--- config.mk ---
export PLATFORM = ihp-sg13g2
export DESIGN_NAME = jtag_tap_controller_flat
export DESIGN_NICKNAME = d
export VERILOG_FILES = /design/src/rtl/jtag_pkg.sv /design/src/rtl/jtag_if.sv /design/src/rtl/jtag_tap_fsm.sv /design/src/rtl/jtag_tap_controller.sv /design/src/flat_wrapper.sv
export SDC_FILE = /design/constraint.sdc
export NUM_CORES = 1
export LEC_CHECK = 0
export BUFFER_PORTS_ARGS = -buffer_cell sg13g2_buf_4
export CAP_MARGIN = 25
export CORE_UTILIZATION = 60
export CTS_BUF_LIST = sg13g2_buf_4
export CTS_CLUSTER_DIAMETER = 50
export DETAILED_ROUTE_END_ITERATION = 8
export GPL_ROUTABILITY_DRIVEN = 0
export HOLD_SLACK_MARGIN = 0.08
export PLACE_DENSITY = 0.8
export SETUP_SLACK_MARGIN = 0.1
export SLEW_MARGIN = 20
export SYNTH_ARGS = -nofsm -noshare
export SYNTH_HDL_FRONTEND = slang
export SYNTH_SLANG_ARGS = --single-unit
export TNS_END_PERCENT = 100
--- constraint.sdc ---
create_clock -name tck -period 1.6 [get_ports tck]
set_input_delay 0.32 -clock tck [delete_from_list [all_inputs] [get_ports tck]]
set_output_delay 0.32 -clock tck [all_outputs]
set_load 0.02 [all_outputs]
--- src/rtl/jtag_pkg.sv ---
// Shared types and defaults for the 1149.1 TAP controller and its BSR chain.
package jtag_pkg;

  localparam int unsigned IR_WIDTH_DEF = 4;
  localparam logic [31:0] IDCODE_DEF   = 32'h1000_0001;

  localparam logic [3:0] OPC_EXTEST = 4'h0;
  localparam logic [3:0] OPC_SAMPLE = 4'h1;
  localparam logic [3:0] OPC_IDCODE = 4'h2;
  localparam logic [3:0] OPC_BYPASS = 4'hF;

  typedef enum logic [3:0] {
    StTestLogicReset = 4'h0,
    StRunTestIdle    = 4'h1,
    StSelectDrScan   = 4'h2,
    StCaptureDr      = 4'h3,
    StShiftDr        = 4'h4,
    StExit1Dr        = 4'h5,
    StPauseDr        = 4'h6,
    StExit2Dr        = 4'h7,
    StUpdateDr       = 4'h8,
    StSelectIrScan   = 4'h9,
    StCaptureIr      = 4'hA,
    StShiftIr        = 4'hB,
    StExit1Ir        = 4'hC,
    StPauseIr        = 4'hD,
    StExit2Ir        = 4'hE,
    StUpdateIr       = 4'hF
  } tap_state_t;

  typedef struct packed {
    logic tlr;
    logic capture_dr;
    logic shift_dr;
    logic update_dr;
    logic capture_ir;
    logic shift_ir;
    logic update_ir;
  } tap_dec_t;

endpackage

--- src/rtl/jtag_if.sv ---
// Boundary-scan chain bundle between the TAP controller (master) and the bsr_cell chain (slave).
interface jtag_if;
  logic tdi;
  logic tdo;
  logic clk_dr;
  logic shift_dr;
  logic update_dr;
  logic mode;
  logic reset;
  logic enable;

  modport master (
    output tdi, clk_dr, shift_dr, update_dr, mode, reset, enable,
    input  tdo
  );

  modport slave (
    input  tdi, clk_dr, shift_dr, update_dr, mode, reset, enable,
    output tdo
  );
endinterface

--- src/rtl/jtag_tap_fsm.sv ---
// 16-state IEEE 1149.1 TAP state machine: state register, tms-driven next state, one-hot decodes.
module jtag_tap_fsm
  import jtag_pkg::*;
(
  input  logic       tck,
  input  logic       reset,
  input  logic       tms,
  output tap_state_t state,
  output tap_dec_t   dec
);

  tap_state_t state_d, state_q;

  always_ff @(posedge tck) begin
    if (!reset) state_q <= StTestLogicReset;
    else        state_q <= state_d;
  end

  always_comb begin
    state_d = state_q;
    unique case (state_q)
      StTestLogicReset: state_d = tms ? StTestLogicReset : StRunTestIdle;
      StRunTestIdle:    state_d = tms ? StSelectDrScan   : StRunTestIdle;
      StSelectDrScan:   state_d = tms ? StSelectIrScan   : StCaptureDr;
      StCaptureDr:      state_d = tms ? StExit1Dr        : StShiftDr;
      StShiftDr:        state_d = tms ? StExit1Dr        : StShiftDr;
      StExit1Dr:        state_d = tms ? StUpdateDr       : StPauseDr;
      StPauseDr:        state_d = tms ? StExit2Dr        : StPauseDr;
      StExit2Dr:        state_d = tms ? StUpdateDr       : StShiftDr;
      StUpdateDr:       state_d = tms ? StSelectDrScan   : StRunTestIdle;
      StSelectIrScan:   state_d = tms ? StTestLogicReset : StCaptureIr;
      StCaptureIr:      state_d = tms ? StExit1Ir        : StShiftIr;
      StShiftIr:        state_d = tms ? StExit1Ir        : StShiftIr;
      StExit1Ir:        state_d = tms ? StUpdateIr       : StPauseIr;
      StPauseIr:        state_d = tms ? StExit2Ir        : StPauseIr;
      StExit2Ir:        state_d = tms ? StUpdateIr       : StShiftIr;
      StUpdateIr:       state_d = tms ? StSelectDrScan   : StRunTestIdle;
      default:          state_d = StTestLogicReset;
    endcase
  end

  always_comb begin
    dec            = '0;
    dec.tlr        = (state_q == StTestLogicReset);
    dec.capture_dr = (state_q == StCaptureDr);
    dec.shift_dr   = (state_q == StShiftDr);
    dec.update_dr  = (state_q == StUpdateDr);
    dec.capture_ir = (state_q == StCaptureIr);
    dec.shift_ir   = (state_q == StShiftIr);
    dec.update_ir  = (state_q == StUpdateIr);
  end

  assign state = state_q;

endmodule

--- src/rtl/jtag_tap_controller.sv ---
// TAP controller: IR, bypass and IDCODE registers, register select, BSR strobe gating and tdo mux.
module jtag_tap_controller
  import jtag_pkg::*;
#(
  parameter int unsigned          IR_WIDTH   = IR_WIDTH_DEF,
  parameter logic [31:0]          IDCODE_VAL = IDCODE_DEF,
  parameter logic [IR_WIDTH-1:0]  OP_EXTEST  = IR_WIDTH'(OPC_EXTEST),
  parameter logic [IR_WIDTH-1:0]  OP_SAMPLE  = IR_WIDTH'(OPC_SAMPLE),
  parameter logic [IR_WIDTH-1:0]  OP_IDCODE  = IR_WIDTH'(OPC_IDCODE),
  parameter logic [IR_WIDTH-1:0]  OP_BYPASS  = IR_WIDTH'(OPC_BYPASS)
) (
  input  logic       tck,
  input  logic       reset,
  input  logic       tms,
  input  logic       tdi,
  output logic       tdo,
  output logic       tdo_en,
  jtag_if.master     bsr
);

  tap_state_t state;
  tap_dec_t   dec;

  logic [IR_WIDTH-1:0] ir_q, ir_sr_q;
  logic [31:0]         idcode_sr_q;
  logic                bypass_q;
  logic                bsr_sel, id_sel, byp_sel, dr_en, active;

  jtag_tap_fsm u_fsm (
    .tck   (tck),
    .reset (reset),
    .tms   (tms),
    .state (state),
    .dec   (dec)
  );

  // Undefined opcodes fall through to bypass; OP_BYPASS needs no explicit match.
  assign bsr_sel = (ir_q == OP_EXTEST) || (ir_q == OP_SAMPLE);
  assign id_sel  = (ir_q == OP_IDCODE);
  assign byp_sel = !bsr_sel && !id_sel;

  always_ff @(posedge tck) begin
    if (!reset) begin
      ir_q        <= OP_IDCODE;
      ir_sr_q     <= '0;
      bypass_q    <= 1'b0;
      idcode_sr_q <= '0;
    end else begin
      if (dec.tlr)            ir_q <= OP_IDCODE;
      else if (dec.update_ir) ir_q <= ir_sr_q;

      if (dec.capture_ir)    ir_sr_q <= {{(IR_WIDTH-2){1'b0}}, 2'b01};
      else if (dec.shift_ir) ir_sr_q <= {tdi, ir_sr_q[IR_WIDTH-1:1]};

      if (dec.capture_dr) begin
        if (id_sel)  idcode_sr_q <= IDCODE_VAL;
        if (byp_sel) bypass_q    <= 1'b0;
      end else if (dec.shift_dr) begin
        if (id_sel)  idcode_sr_q <= {tdi, idcode_sr_q[31:1]};
        if (byp_sel) bypass_q    <= tdi;
      end
    end
  end

  // Everything toward the chain is quiet while reset is held or the FSM sits in TLR.
  assign active = reset && !dec.tlr;
  assign dr_en  = (dec.capture_dr || dec.shift_dr) && bsr_sel;

  // Gated strobes rise on negedge tck; clk_dr falls on the posedge that advances the FSM.
  assign bsr.clk_dr    = ~tck & reset & dr_en;
  assign bsr.update_dr = ~tck & reset & dec.update_dr & bsr_sel;
  assign bsr.shift_dr  = reset & dec.shift_dr;
  assign bsr.mode      = active & (ir_q == OP_EXTEST);
  assign bsr.reset     = active;
  assign bsr.enable    = active;
  assign bsr.tdi       = tdi;

  assign tdo_en = reset & (dec.shift_dr | dec.shift_ir);

  always_comb begin
    tdo = 1'b0;
    if (reset) begin
      case (state)
        StShiftIr: tdo = ir_sr_q[0];
        StShiftDr: tdo = bsr_sel ? bsr.tdo : (id_sel ? idcode_sr_q[0] : bypass_q);
        default:   tdo = 1'b0;
      endcase
    end
  end

endmodule
--- src/flat_wrapper.sv ---
// flat-port wrapper written by rule: the top's interface ports become plain ports
module jtag_tap_controller_flat import jtag_pkg::*;
#(
  parameter int unsigned          IR_WIDTH   = IR_WIDTH_DEF,
  parameter logic [31:0]          IDCODE_VAL = IDCODE_DEF,
  parameter logic [IR_WIDTH-1:0]  OP_EXTEST  = IR_WIDTH'(OPC_EXTEST),
  parameter logic [IR_WIDTH-1:0]  OP_SAMPLE  = IR_WIDTH'(OPC_SAMPLE),
  parameter logic [IR_WIDTH-1:0]  OP_IDCODE  = IR_WIDTH'(OPC_IDCODE),
  parameter logic [IR_WIDTH-1:0]  OP_BYPASS  = IR_WIDTH'(OPC_BYPASS)
)
  (tck, reset, tms, tdi, tdo, tdo_en, bsr_tdi, bsr_clk_dr, bsr_shift_dr, bsr_update_dr, bsr_mode, bsr_reset, bsr_enable, bsr_tdo);
  jtag_if bsr_i ();
  input  logic tck;
  input  logic reset;
  input  logic tms;
  input  logic tdi;
  output logic tdo;
  output logic tdo_en;
  output wire logic [$bits(bsr_i.tdi)-1:0] bsr_tdi;
  output wire logic [$bits(bsr_i.clk_dr)-1:0] bsr_clk_dr;
  output wire logic [$bits(bsr_i.shift_dr)-1:0] bsr_shift_dr;
  output wire logic [$bits(bsr_i.update_dr)-1:0] bsr_update_dr;
  output wire logic [$bits(bsr_i.mode)-1:0] bsr_mode;
  output wire logic [$bits(bsr_i.reset)-1:0] bsr_reset;
  output wire logic [$bits(bsr_i.enable)-1:0] bsr_enable;
  input wire logic [$bits(bsr_i.tdo)-1:0] bsr_tdo;
  assign bsr_tdi = bsr_i.tdi;
  assign bsr_clk_dr = bsr_i.clk_dr;
  assign bsr_shift_dr = bsr_i.shift_dr;
  assign bsr_update_dr = bsr_i.update_dr;
  assign bsr_mode = bsr_i.mode;
  assign bsr_reset = bsr_i.reset;
  assign bsr_enable = bsr_i.enable;
  assign bsr_i.tdo = bsr_tdo;
  jtag_tap_controller #(.IR_WIDTH(IR_WIDTH), .IDCODE_VAL(IDCODE_VAL), .OP_EXTEST(OP_EXTEST), .OP_SAMPLE(OP_SAMPLE), .OP_IDCODE(OP_IDCODE), .OP_BYPASS(OP_BYPASS)) u_core (.tck(tck), .reset(reset), .tms(tms), .tdi(tdi), .tdo(tdo), .tdo_en(tdo_en), .bsr(bsr_i));
endmodule
==> results of run 1 <==
-- worst paths after layout --
path	startpoint	endpoint	slack [ns]
worst max-delay path	tck	bsr_update_dr	-0.41
worst min-delay path	reset	u_core.u_fsm.state[3]	0.18
worst max register to register	u_core.ir_q[2]	u_core.idcode_sr_q[26]	0.31
worst min register to register	u_core.bypass_q	u_core.bypass_q	0.33
-- registers in the layout (all words and copies together), names as in the netlist --
name                count
u_core.ir_sr_q          4
u_core.u_fsm.state      4
u_core.idcode_sr_q     32
u_core.bypass_q         1
u_core.ir_q             4
-- cell type report --
| class | count | area, um2 |
|---|---|---|
| repair buffers | 54 | 475.4 |
| inverters | 9 | 50.80 |
| clock inverters | 4 | 21.77 |
| flip-flops and latches | 45 | 2215 |
| fillers | 349 | 1825 |
| clock buffers | 20 | 299.4 |
| multi-input cells | 214 | 2010 |
| tie cells | 45 | 326.6 |
-- power groups by stage --
stage                     combinational (mW)  sequential, mW   clock (mW)
after global routing                   0.197            1.54        0.701
final                                  0.178            1.54        0.627
after global placement                 0.155            1.55   0.00000176
after CTS                              0.160            1.53        0.648
after detailed placement               0.157            1.55   0.00000176
after floorplan                        0.148            1.55  0.000000931
-- timing repair --
item                       in CTS  in global routing
pin swaps                       2                  7
setup endpoints to repair       5                  9
setup buffers                   3                 10
hold endpoints to repair        0                  0
gates resized for setup         6                 10
-- placed cells by master, fill, tap and decap left out, types with 2 or more instances in the layout --
cell / count
sg13g2_nor2_1: 7
sg13g2_or2_1: 4
sg13g2_and2_1: 37
sg13g2_nor4_2: 2
sg13g2_or4_1: 2
sg13g2_nor2b_1: 3
sg13g2_buf_2: 2
sg13g2_nor2_2: 3
sg13g2_inv_1: 12
sg13g2_nor3_1: 7
sg13g2_a21o_1: 2
sg13g2_o21ai_1: 74
sg13g2_nand3b_1: 3
sg13g2_nand2b_1: 6
sg13g2_buf_4: 30
sg13g2_a21oi_1: 9
sg13g2_nor4_1: 2
sg13g2_nand2_1: 34
sg13g2_mux2_1: 5
sg13g2_a22oi_1: 2
sg13g2_tiehi: 45
sg13g2_dfrbpq_1: 39
sg13g2_buf_1: 41
sg13g2_dfrbpq_2: 6
sg13g2_nand3_1: 5
-- metal layers --
layer / up-vias / track usage [%] / wire [um]
Metal3: 63 / 10.98 / 3225
Metal4: 0 / 0.2764 / 384
Metal2: 965 / 19.29 / 4005
Metal1: 1177 / - / -
Metal5: - / 0 / 0
-- worst max-delay path, stage by stage --
cell	delay, ns
sg13g2_buf_4	0.06
sg13g2_buf_4	0.07
sg13g2_buf_4	0.07
sg13g2_buf_4	0.07
sg13g2_buf_4	0.07
sg13g2_or4_1	0.19
sg13g2_buf_4	0.09
sg13g2_buf_4	0.07
sg13g2_nor4_2	0.08
sg13g2_buf_4	0.13
-- logic make-up after synthesis --
family	after synthesis
DFF	45
xor gates and xnor gates	1
buffers and inverters	37
AOI/OAI and AO/OA	89
other	1
muxes	5
and+or+nand+nor	119
-- stage by stage --
step	setup TNS, ns	hold slack [ns]	cells	instance area, um2	total power, mW
4_1_cts	-0.7726	0.1728	381	5289	2.342
3_5_place_dp	0	0.3092	356	4964	1.711
3_3_place_gp	0	0.3101	356	4964	1.710
2_1_floorplan	0	0.2929	341	4926	1.697
5_1_grt	-0.8477	0.1635	391	5400	2.433
6_report	-0.7507	0.1806	391	5400	2.341
==> out/metrics.yaml, run 1 <==
placement:
  hpwl_dp_um: 5075
  port-buffer-count: 13
  preCtsSetupSlack_ns: 0.06987
logic_synthesis:
  synth-compound-area-share_pct: 17.92
  syn-cell-area_um2: 4596
  post_synth_top_flop: "sg13g2_dfrbpq_1"
  seq_total_area_yosys_pct: 47.97
  dominant_combinational_cell_family_by_area_after_synthesis: "simple AND/OR/NAND/NOR gates"
  synth_top_area_share_pct: 47.97
  postSynthCellCount: 297
  multiplexer_share_of_the_synthesized_area_pct: 1.974
  yosys.cell_types.count: 29
  synth_top_cell_by_area: "sg13g2_dfrbpq_1"
  synth.yosys.warnings: 1
  synth-xor-area-share_pct: 0.3158
  yosys.cell_count.top_type: "sg13g2_o21ai_1"
  synth_seq_cells: 45
  post_synth_and_or_nand_nor_area_fraction_pct: 22.58
  avgSynthCellArea_um2: 15.47
  synth.top_cells.by_count: "74 x sg13g2_o21ai_1, 45 x sg13g2_dfrbpq_1, 38 x sg13g2_and2_1"
  post_synth_main_area_contributors: "sg13g2_dfrbpq_1 48%, sg13g2_o21ai_1 15%, sg13g2_and2_1 7.5%"
power:
  peakVddDrop_v: 0.003665
  net_switching_power_mw: 0.4038
  share_seq_of_total_power_pct: 65.6
  power_dens_cells_nw_per_um2: 433.6
  power.switching_fraction_pct: 17.25
  clock_power_share_pct: 26.8
  power_report.internal_total_mw: 1.937
  power_frac_comb_pct: 7.6
  cell_leakage_power_nw: 138.5
grt:
  track_usage_pct: 7.363
  number_of_global_route_vias_before_repair: 2085
  antenna_found_initial: 0
  grt-ovfl-total: 0
  global_route_wire_length_before_repair_um: 12410
  maximum_number_of_pins_on_one_net_before_global_route_repair: 9
sta:
  clock_skew_ns: 0.004213
  rsz_0062_raised_after_global_routing: "true"
  slew_headroom_pct: 87.48
  hold_violations: 0
  postLayoutSetupSlackWorst_ns: -0.4054
  max_fanout_violation_count: 0
  finalSetupViolations: 2
  final_max_slew_viol_count: 0
  tightestPinTransition_ns: 0.3139
critical_path:
  rr_worst_depth: 6
  cp_data_required_time_ns: 1.28
  timing.setup.critical_path_class: "clock port to primary output"
  timing.critical_path.to_type: "primary output"
  cp_max_fo: 2
  cp_data_arrival_time_ns: 1.69
  worstSetupStartpointType: "clock port"
min_path:
  hold_path_class: "input pin to flip-flop"
  hold-path-cell-count: 3
drt:
  vias_per_cell: 5.639
  route.detailed.wl_per_inst_um: 19.48
  drt-initial-drc-count: 161
  num_vias: 2205
  drt.antenna.violating_nets: 0
  post-route-drc-count: 0
  dr.pass1.iters: 4
  detail_route.wirelength_um: 7615
die:
  dieHeight_um: 122.5
  core_area_um2: 7225
  standard_cell_row_count: 22
  die-area_um2: 15010
  num_io_pins: 14
  n_tap_cell: 0
  die_w_um: 122.5
  start_util_pct: 63.61
clock_network:
  clock_pin_slew_of_the_registers_on_the_worst_case_setup_and_hold_paths_ns: 0.05
  cts_hold_buffers: 0
  clock_tree_from_tritoncts: "done"
  worstSkewPairLatency_ns: 0.30
layout:
  final_layout_size_suffix_gt1_share_pct: 12.53
  final_net_count: 394
  antenna_cells_inserted: 0
  layout-area-overhead-vs-synth_pct: 17.49
  fin_util_pct: 74.74
outcome:
  violated_checks: "negative setup slack"
  run_status: "finished, violations left"
flow_run:
  maxCapViolations: 0
No activity file was read; power rests on OpenSTA's default activity.
==> run 2, diff against run 1 <==
--- a/config.mk
+++ b/config.mk
@@ -7,9 +7,10 @@
 export LEC_CHECK = 0
 export BUFFER_PORTS_ARGS = -buffer_cell sg13g2_buf_4
 export CAP_MARGIN = 25
+export CORE_MARGIN = 20
 export CORE_UTILIZATION = 60
 export CTS_BUF_LIST = sg13g2_buf_4
-export CTS_CLUSTER_DIAMETER = 50
+export CTS_CLUSTER_DIAMETER = 30
 export DETAILED_ROUTE_END_ITERATION = 8
 export GPL_ROUTABILITY_DRIVEN = 0
 export HOLD_SLACK_MARGIN = 0.08
==> run 2 against run 1 <==
The flow still finishes with violations (negative setup slack). Combinational power is essentially flat. First-iteration DRC count shrank 24%. Die area grew 8.3%. Clock-buffer cell count is the same. Flip-flop and latch count is the same. Non-clock buffer count grew 4. Sequential share of layout area shrank 0.19 points. Global-route usage shrank 0.36 points. Worst setup slack lost 0.010 ns. Clock power is essentially flat. Critical path type unchanged. Critical endpoint unchanged. Highest routed layer unchanged.
==> out/metrics.yaml, run 2 (same netlist as run 1, synthesis figures left out) <==
outcome:
  run_status: "finished, violations left"
  violated_checks: "negative setup slack"
layout:
  max_ffs_per_register: 32
  antenna_cells_inserted: 0
  multiInputGateArea_um2: 1990
  most-common-layout-cells: "74 x sg13g2_o21ai_1, 45 x sg13g2_tiehi, 43 x sg13g2_buf_1"
  layout-area-overhead-vs-synth_pct: 18.12
  seq_area_um2: 2217
  num-fill-cells: 336
  final_net_count: 398
  final_layout_size_suffix_gt1_share_pct: 12.41
  biggest_register: "u_core.idcode_sr_q"
  layout.cells.non_filler: 395
  final_area_um2: 5429
  layout_commonest_cell: "sg13g2_o21ai_1"
  fin_util_pct: 74.73
drt:
  metal4WireLength_um: 374
  drt.antenna.violating_nets: 0
  metal2_wirelength_um: 4229
  drt-initial-drc-count: 123
  post-route-drc-count: 0
  dr.pass1.iters: 4
  detail_route_metal3_wl_um: 3161
  num_vias: 2212
  route.detailed.wl_per_inst_um: 19.66
  detail_route.wirelength_um: 7765
  vias_per_cell: 5.600
sta:
  rsz_0062_raised_after_global_routing: "true"
  postLayoutSetupSlackWorst_ns: -0.4156
  slew_headroom_pct: 88.77
  hold_violations: 0
  final_max_slew_viol_count: 0
  max_fanout_violation_count: 0
  clock_skew_ns: 0.006724
  tightestPinTransition_ns: 0.2817
  finalSetupViolations: 2
placement:
  port-buffer-count: 13
  preCtsSetupSlack_ns: 0.06989
  place.detailed.instances: 358
  place_area_um2: 4981
  hpwl_dp_um: 5231
critical_path:
  cp_data_required_time_ns: 1.28
  worstSetupStartpointType: "clock port"
  cp_data_arrival_time_ns: 1.70
  timing.setup.critical_path_class: "clock port to primary output"
  timing.critical_path.to_type: "primary output"
  cp_max_fo: 2
power:
  power.switching_fraction_pct: 17.03
  clock_power_share_pct: 26.8
  cell_leakage_power_nw: 143.9
  peakVddDrop_v: 0.003703
  net_switching_power_mw: 0.3980
  share_seq_of_total_power_pct: 65.8
  power_dens_cells_nw_per_um2: 430.5
  power_report.internal_total_mw: 1.939
  power_frac_comb_pct: 7.5
flow_run:
  maxCapViolations: 0
grt:
  track_usage_pct: 7.004
  grt-ovfl-total: 0
  number_of_global_route_vias_before_repair: 2104
  antenna_found_initial: 0
  maximum_number_of_pins_on_one_net_before_global_route_repair: 9
  global_route_wire_length_before_repair_um: 12500
min_path:
  hold_path_class: "input pin to flip-flop"
clock_network:
  cts_hold_buffers: 0
  clock_tree_from_tritoncts: "done"
  clock_pin_slew_of_the_registers_on_the_worst_case_setup_and_hold_paths_ns: 0.04
  worstSkewPairLatency_ns: 0.31
die:
  num_io_pins: 14
  start_util_pct: 63.26
  die_w_um: 127.5
  core_area_um2: 7265
  n_tap_cell: 0
  dieHeight_um: 127.5
  die-area_um2: 16260
  standard_cell_row_count: 22
[run 2: changes by cell type in the layout (fill, tap and decap cells not counted), sizes merged]
cell  delta
buf      +4
[run 2: power by group through the flow]
| stage | logic, mW | registers, mW | clock network, mW |
|---|---|---|---|
| 2_1_floorplan | 0.148 | 1.55 | 0.000000931 |
| 3_3_place_gp | 0.155 | 1.55 | 0.00000176 |
| 3_5_place_dp | 0.158 | 1.55 | 0.00000176 |
| 4_1_cts | 0.159 | 1.54 | 0.640 |
| 5_1_grt | 0.193 | 1.53 | 0.695 |
| 6_report | 0.175 | 1.54 | 0.625 |
[run 2: final cells by class]
type / count / share of cell area, %
tie cells: 45 / 6.016
clock inverters: 4 / 0.4011
inverters: 9 / 0.9358
flip-flops and latches: 45 / 40.84
repair buffers: 58 / 9.626
clock buffers: 20 / 5.515
multi-input cells: 214 / 36.66
[run 2: metrics by stage]
stage	TNS (ns)	total power, mW	hold WS, ns
detailed placement	0	1.712	0.3127
finish	-0.7774	2.337	0.1792
global placement	0	1.708	0.3082
floorplan	0	1.697	0.2929
CTS	-0.7784	2.334	0.1622
global route	-0.8750	2.423	0.1566
[run 2: per-layer routing]
layer / share of wire [%] / vias up / GRT usage [%]
Metal1: - / 1183 / -
Metal2: 54 / 976 / 19.57
Metal3: 41 / 53 / 9.707
Metal4: 4.8 / 0 / 0
Metal5: 0 / - / 0
[run 2: final timing paths]
check,endpoint,startpoint,slack (ns),cells after the start
setup / recovery,bsr_update_dr,tck,-0.42,10
hold / removal,u_core.u_fsm.state[2],reset,0.18,3
setup reg to reg,u_core.idcode_sr_q[21],u_core.ir_q[2],0.28,8
hold reg to reg,u_core.ir_sr_q[1],u_core.ir_sr_q[1],0.33,2
[run 2: timing repair]
item                                    4_1_cts  5_1_grt
endpoints found under the setup margin        7       10
setup buffers                                 4       11
hold endpoints to repair                      0        0
pin swaps                                     4        5
gates resized for setup                       8        6
[run 2: critical path, cell delays in order]
cell	delay, ns
sg13g2_buf_4	0.06
sg13g2_buf_4	0.07
sg13g2_buf_4	0.07
sg13g2_buf_4	0.07
sg13g2_buf_4	0.07
sg13g2_or4_1	0.19
sg13g2_buf_4	0.09
sg13g2_buf_4	0.07
sg13g2_nor4_2	0.09
sg13g2_buf_4	0.14
==> run 3, diff against run 2 <==
--- a/config.mk
+++ b/config.mk
@@ -9,7 +9,7 @@
 export CAP_MARGIN = 25
 export CORE_MARGIN = 20
 export CORE_UTILIZATION = 60
-export CTS_BUF_LIST = sg13g2_buf_4
+export CTS_BUF_LIST = sg13g2_buf_16
 export CTS_CLUSTER_DIAMETER = 30
 export DETAILED_ROUTE_END_ITERATION = 8
 export GPL_ROUTABILITY_DRIVEN = 0
==> constraint.sdc (replaced) <==
create_clock -name tck -period 2.1 [get_ports tck]
set_input_delay 0.42 -clock tck [delete_from_list [all_inputs] [get_ports tck]]
set_output_delay 0.42 -clock tck [all_outputs]
set_load 0.02 [all_outputs]
==> run 3 against run 2 <==
Worst hold slack better by 0.15 ns. Global-route usage rose by 1.0 points. Wire length up 12%. Sequential share of layout area is 2.9 points lower. Combinational power fell by 28%. Worst setup slack better by 0.059 ns. Non-clock buffer count is 18 lower. The run still ends with negative setup slack unresolved. Clock-buffer cell count did not move.
==> out/metrics.yaml, run 3 (same netlist as run 1, synthesis figures left out) <==
outcome:
  run_status: "finished, violations left"
  violated_checks: "negative setup slack"
power:
  power_frac_comb_pct: 4.7
  power_report.internal_total_mw: 2.250
  net_switching_power_mw: 0.4357
  power.switching_fraction_pct: 16.22
  clock_power_share_pct: 51.5
  share_seq_of_total_power_pct: 43.8
  peakVddDrop_v: 0.003910
  power_dens_cells_nw_per_um2: 462.4
  cell_leakage_power_nw: 136.9
critical_path:
  cp_max_fo: 2
  worst_setup_path_start: "tck"
  worstSetupStartpointType: "clock port"
  timing.critical_path.to_type: "primary output"
  r2r-start: "u_core.u_fsm.state[0]"
  cp_data_required_time_ns: 1.68
  timing.setup.critical_path_class: "clock port to primary output"
  cp_data_arrival_time_ns: 2.04
placement:
  port-buffer-count: 13
  preCtsSetupSlack_ns: 0.1673
  hpwl_dp_um: 5260
  place_area_um2: 4946
sta:
  postLayoutSetupSlackWorst_ns: -0.3562
  slew_headroom_pct: 85.26
  rsz_0062_raised_after_global_routing: "true"
  hold_violations: 0
  max_fanout_violation_count: 0
  clock_skew_ns: 0.003370
  tightestPinTransition_ns: 0.3696
  finalSetupViolations: 2
  final_max_slew_viol_count: 0
layout:
  final_layout_size_suffix_gt1_share_pct: 9.284
  antenna_cells_inserted: 0
  final_area_um2: 5808
  max_ffs_per_register: 32
  layout_commonest_cell: "sg13g2_o21ai_1"
  final_net_count: 380
  most-common-layout-cells: "74 x sg13g2_o21ai_1, 45 x sg13g2_dfrbpq_1, 45 x sg13g2_tiehi"
  layout-area-overhead-vs-synth_pct: 26.37
  biggest_register: "u_core.idcode_sr_q"
die:
  dieHeight_um: 127.5
  die-area_um2: 16260
  n_tap_cell: 0
  num_io_pins: 14
  standard_cell_row_count: 22
  core_area_um2: 7265
  die_w_um: 127.5
  start_util_pct: 63.26
clock_network:
  worstSkewPairLatency_ns: 0.22
  post-cts-setup-buffers: 0
  cts_hold_buffers: 0
  clock_pin_slew_of_the_registers_on_the_worst_case_setup_and_hold_paths_ns: 0.02
  clock_tree_from_tritoncts: "done"
grt:
  grt.metal2_usage_pct: 23.76
  track_usage_pct: 8.007
  metal3_layer_usage_reported_by_global_route_pct: 10.04
  maximum_number_of_pins_on_one_net_before_global_route_repair: 9
  grt-busiest-layer: "Metal2"
  antenna_found_initial: 0
  global_route_wire_length_before_repair_um: 13820
  grt.metal4_usage_pct: 0
  number_of_global_route_vias_before_repair: 2161
  grt-ovfl-total: 0
flow_run:
  maxCapViolations: 0
drt:
  drt.antenna.violating_nets: 0
  num_vias: 2276
  vias_per_cell: 6.037
  detail_route.wirelength_um: 8727
  route.detailed.wl_per_inst_um: 23.15
  dr.pass1.iters: 4
  drt-initial-drc-count: 113
  post-route-drc-count: 0
min_path:
  hold_start: "u_core.ir_sr_q[1]"
  hold_path_class: "flip-flop to flip-flop"
run 3: cell types whose count changed in the layout (fill, tap and decap cells not counted), sizes merged:
| cell | change |
|---|---|
| buf | -18 |
run 3: what timing repair did:
item	CTS	global route
pin swaps	2	0
gates resized for setup	3	0
setup endpoints to repair	2	2
run 3: path summary, 6_finish.rpt:
path                                 end  slack, ns  cells past startpoint
hold reg to reg        u_core.ir_sr_q[1]       0.33                      2
setup reg to reg  u_core.idcode_sr_q[11]       0.44                      7
hold / removal         u_core.ir_sr_q[1]       0.33                      2
setup / recovery           bsr_update_dr      -0.36                     10
run 3: power groups by stage:
stage | clock network (mW) | logic, mW | registers, mW
after global placement | 0.00000146 | 0.116 | 1.18
after global routing | 1.44 | 0.139 | 1.18
final | 1.38 | 0.126 | 1.18
after floorplan | 0.000000643 | 0.112 | 1.18
after CTS | 1.40 | 0.122 | 1.18
after detailed placement | 0.00000146 | 0.119 | 1.18
run 3: area by class of cell:
cell class,count,area [um2]
Clock inverter,4,21.77
Clock buffer,20,854.6
Tie cell,45,326.6
Sequential cell,45,2205
Multi-Input combinational cell,214,1981
Timing Repair Buffer,40,370.1
Fill cell,296,1457
Inverter,9,48.99
run 3: routing by layer:
layer	up-vias	share of wire (%)	routed length, um
Metal1	1154	-	-
Metal2	1030	56	4860
Metal3	92	39	3361
Metal4	0	5.8	506
Metal5	-	0	0
run 3: critical path, cell delays in order:
cell	delay, ns
sg13g2_buf_16	0.06
sg13g2_buf_16	0.07
sg13g2_buf_16	0.07
sg13g2_buf_16	0.07
sg13g2_buf_16	0.06
sg13g2_or4_1	0.22
sg13g2_buf_16	0.11
sg13g2_buf_16	0.07
sg13g2_nor4_2	0.11
sg13g2_buf_4	0.15
run 3: per-stage QoR:
| step | setup TNS [ns] | std cells | utilization [%] | hold slack [ns] | power, mW |
|---|---|---|---|---|---|
| floorplan | 0 | 341 | - | 0.2929 | 1.293 |
| global placement | 0 | 355 | 68.08 | 0.3111 | 1.300 |
| detailed placement | 0 | 355 | 68.08 | 0.3095 | 1.303 |
| CTS | -0.6724 | 377 | 79.95 | 0.3335 | 2.694 |
| global route | -0.7361 | 377 | 79.95 | 0.3628 | 2.752 |
| finish | -0.6468 | 377 | 79.95 | 0.3304 | 2.686 |
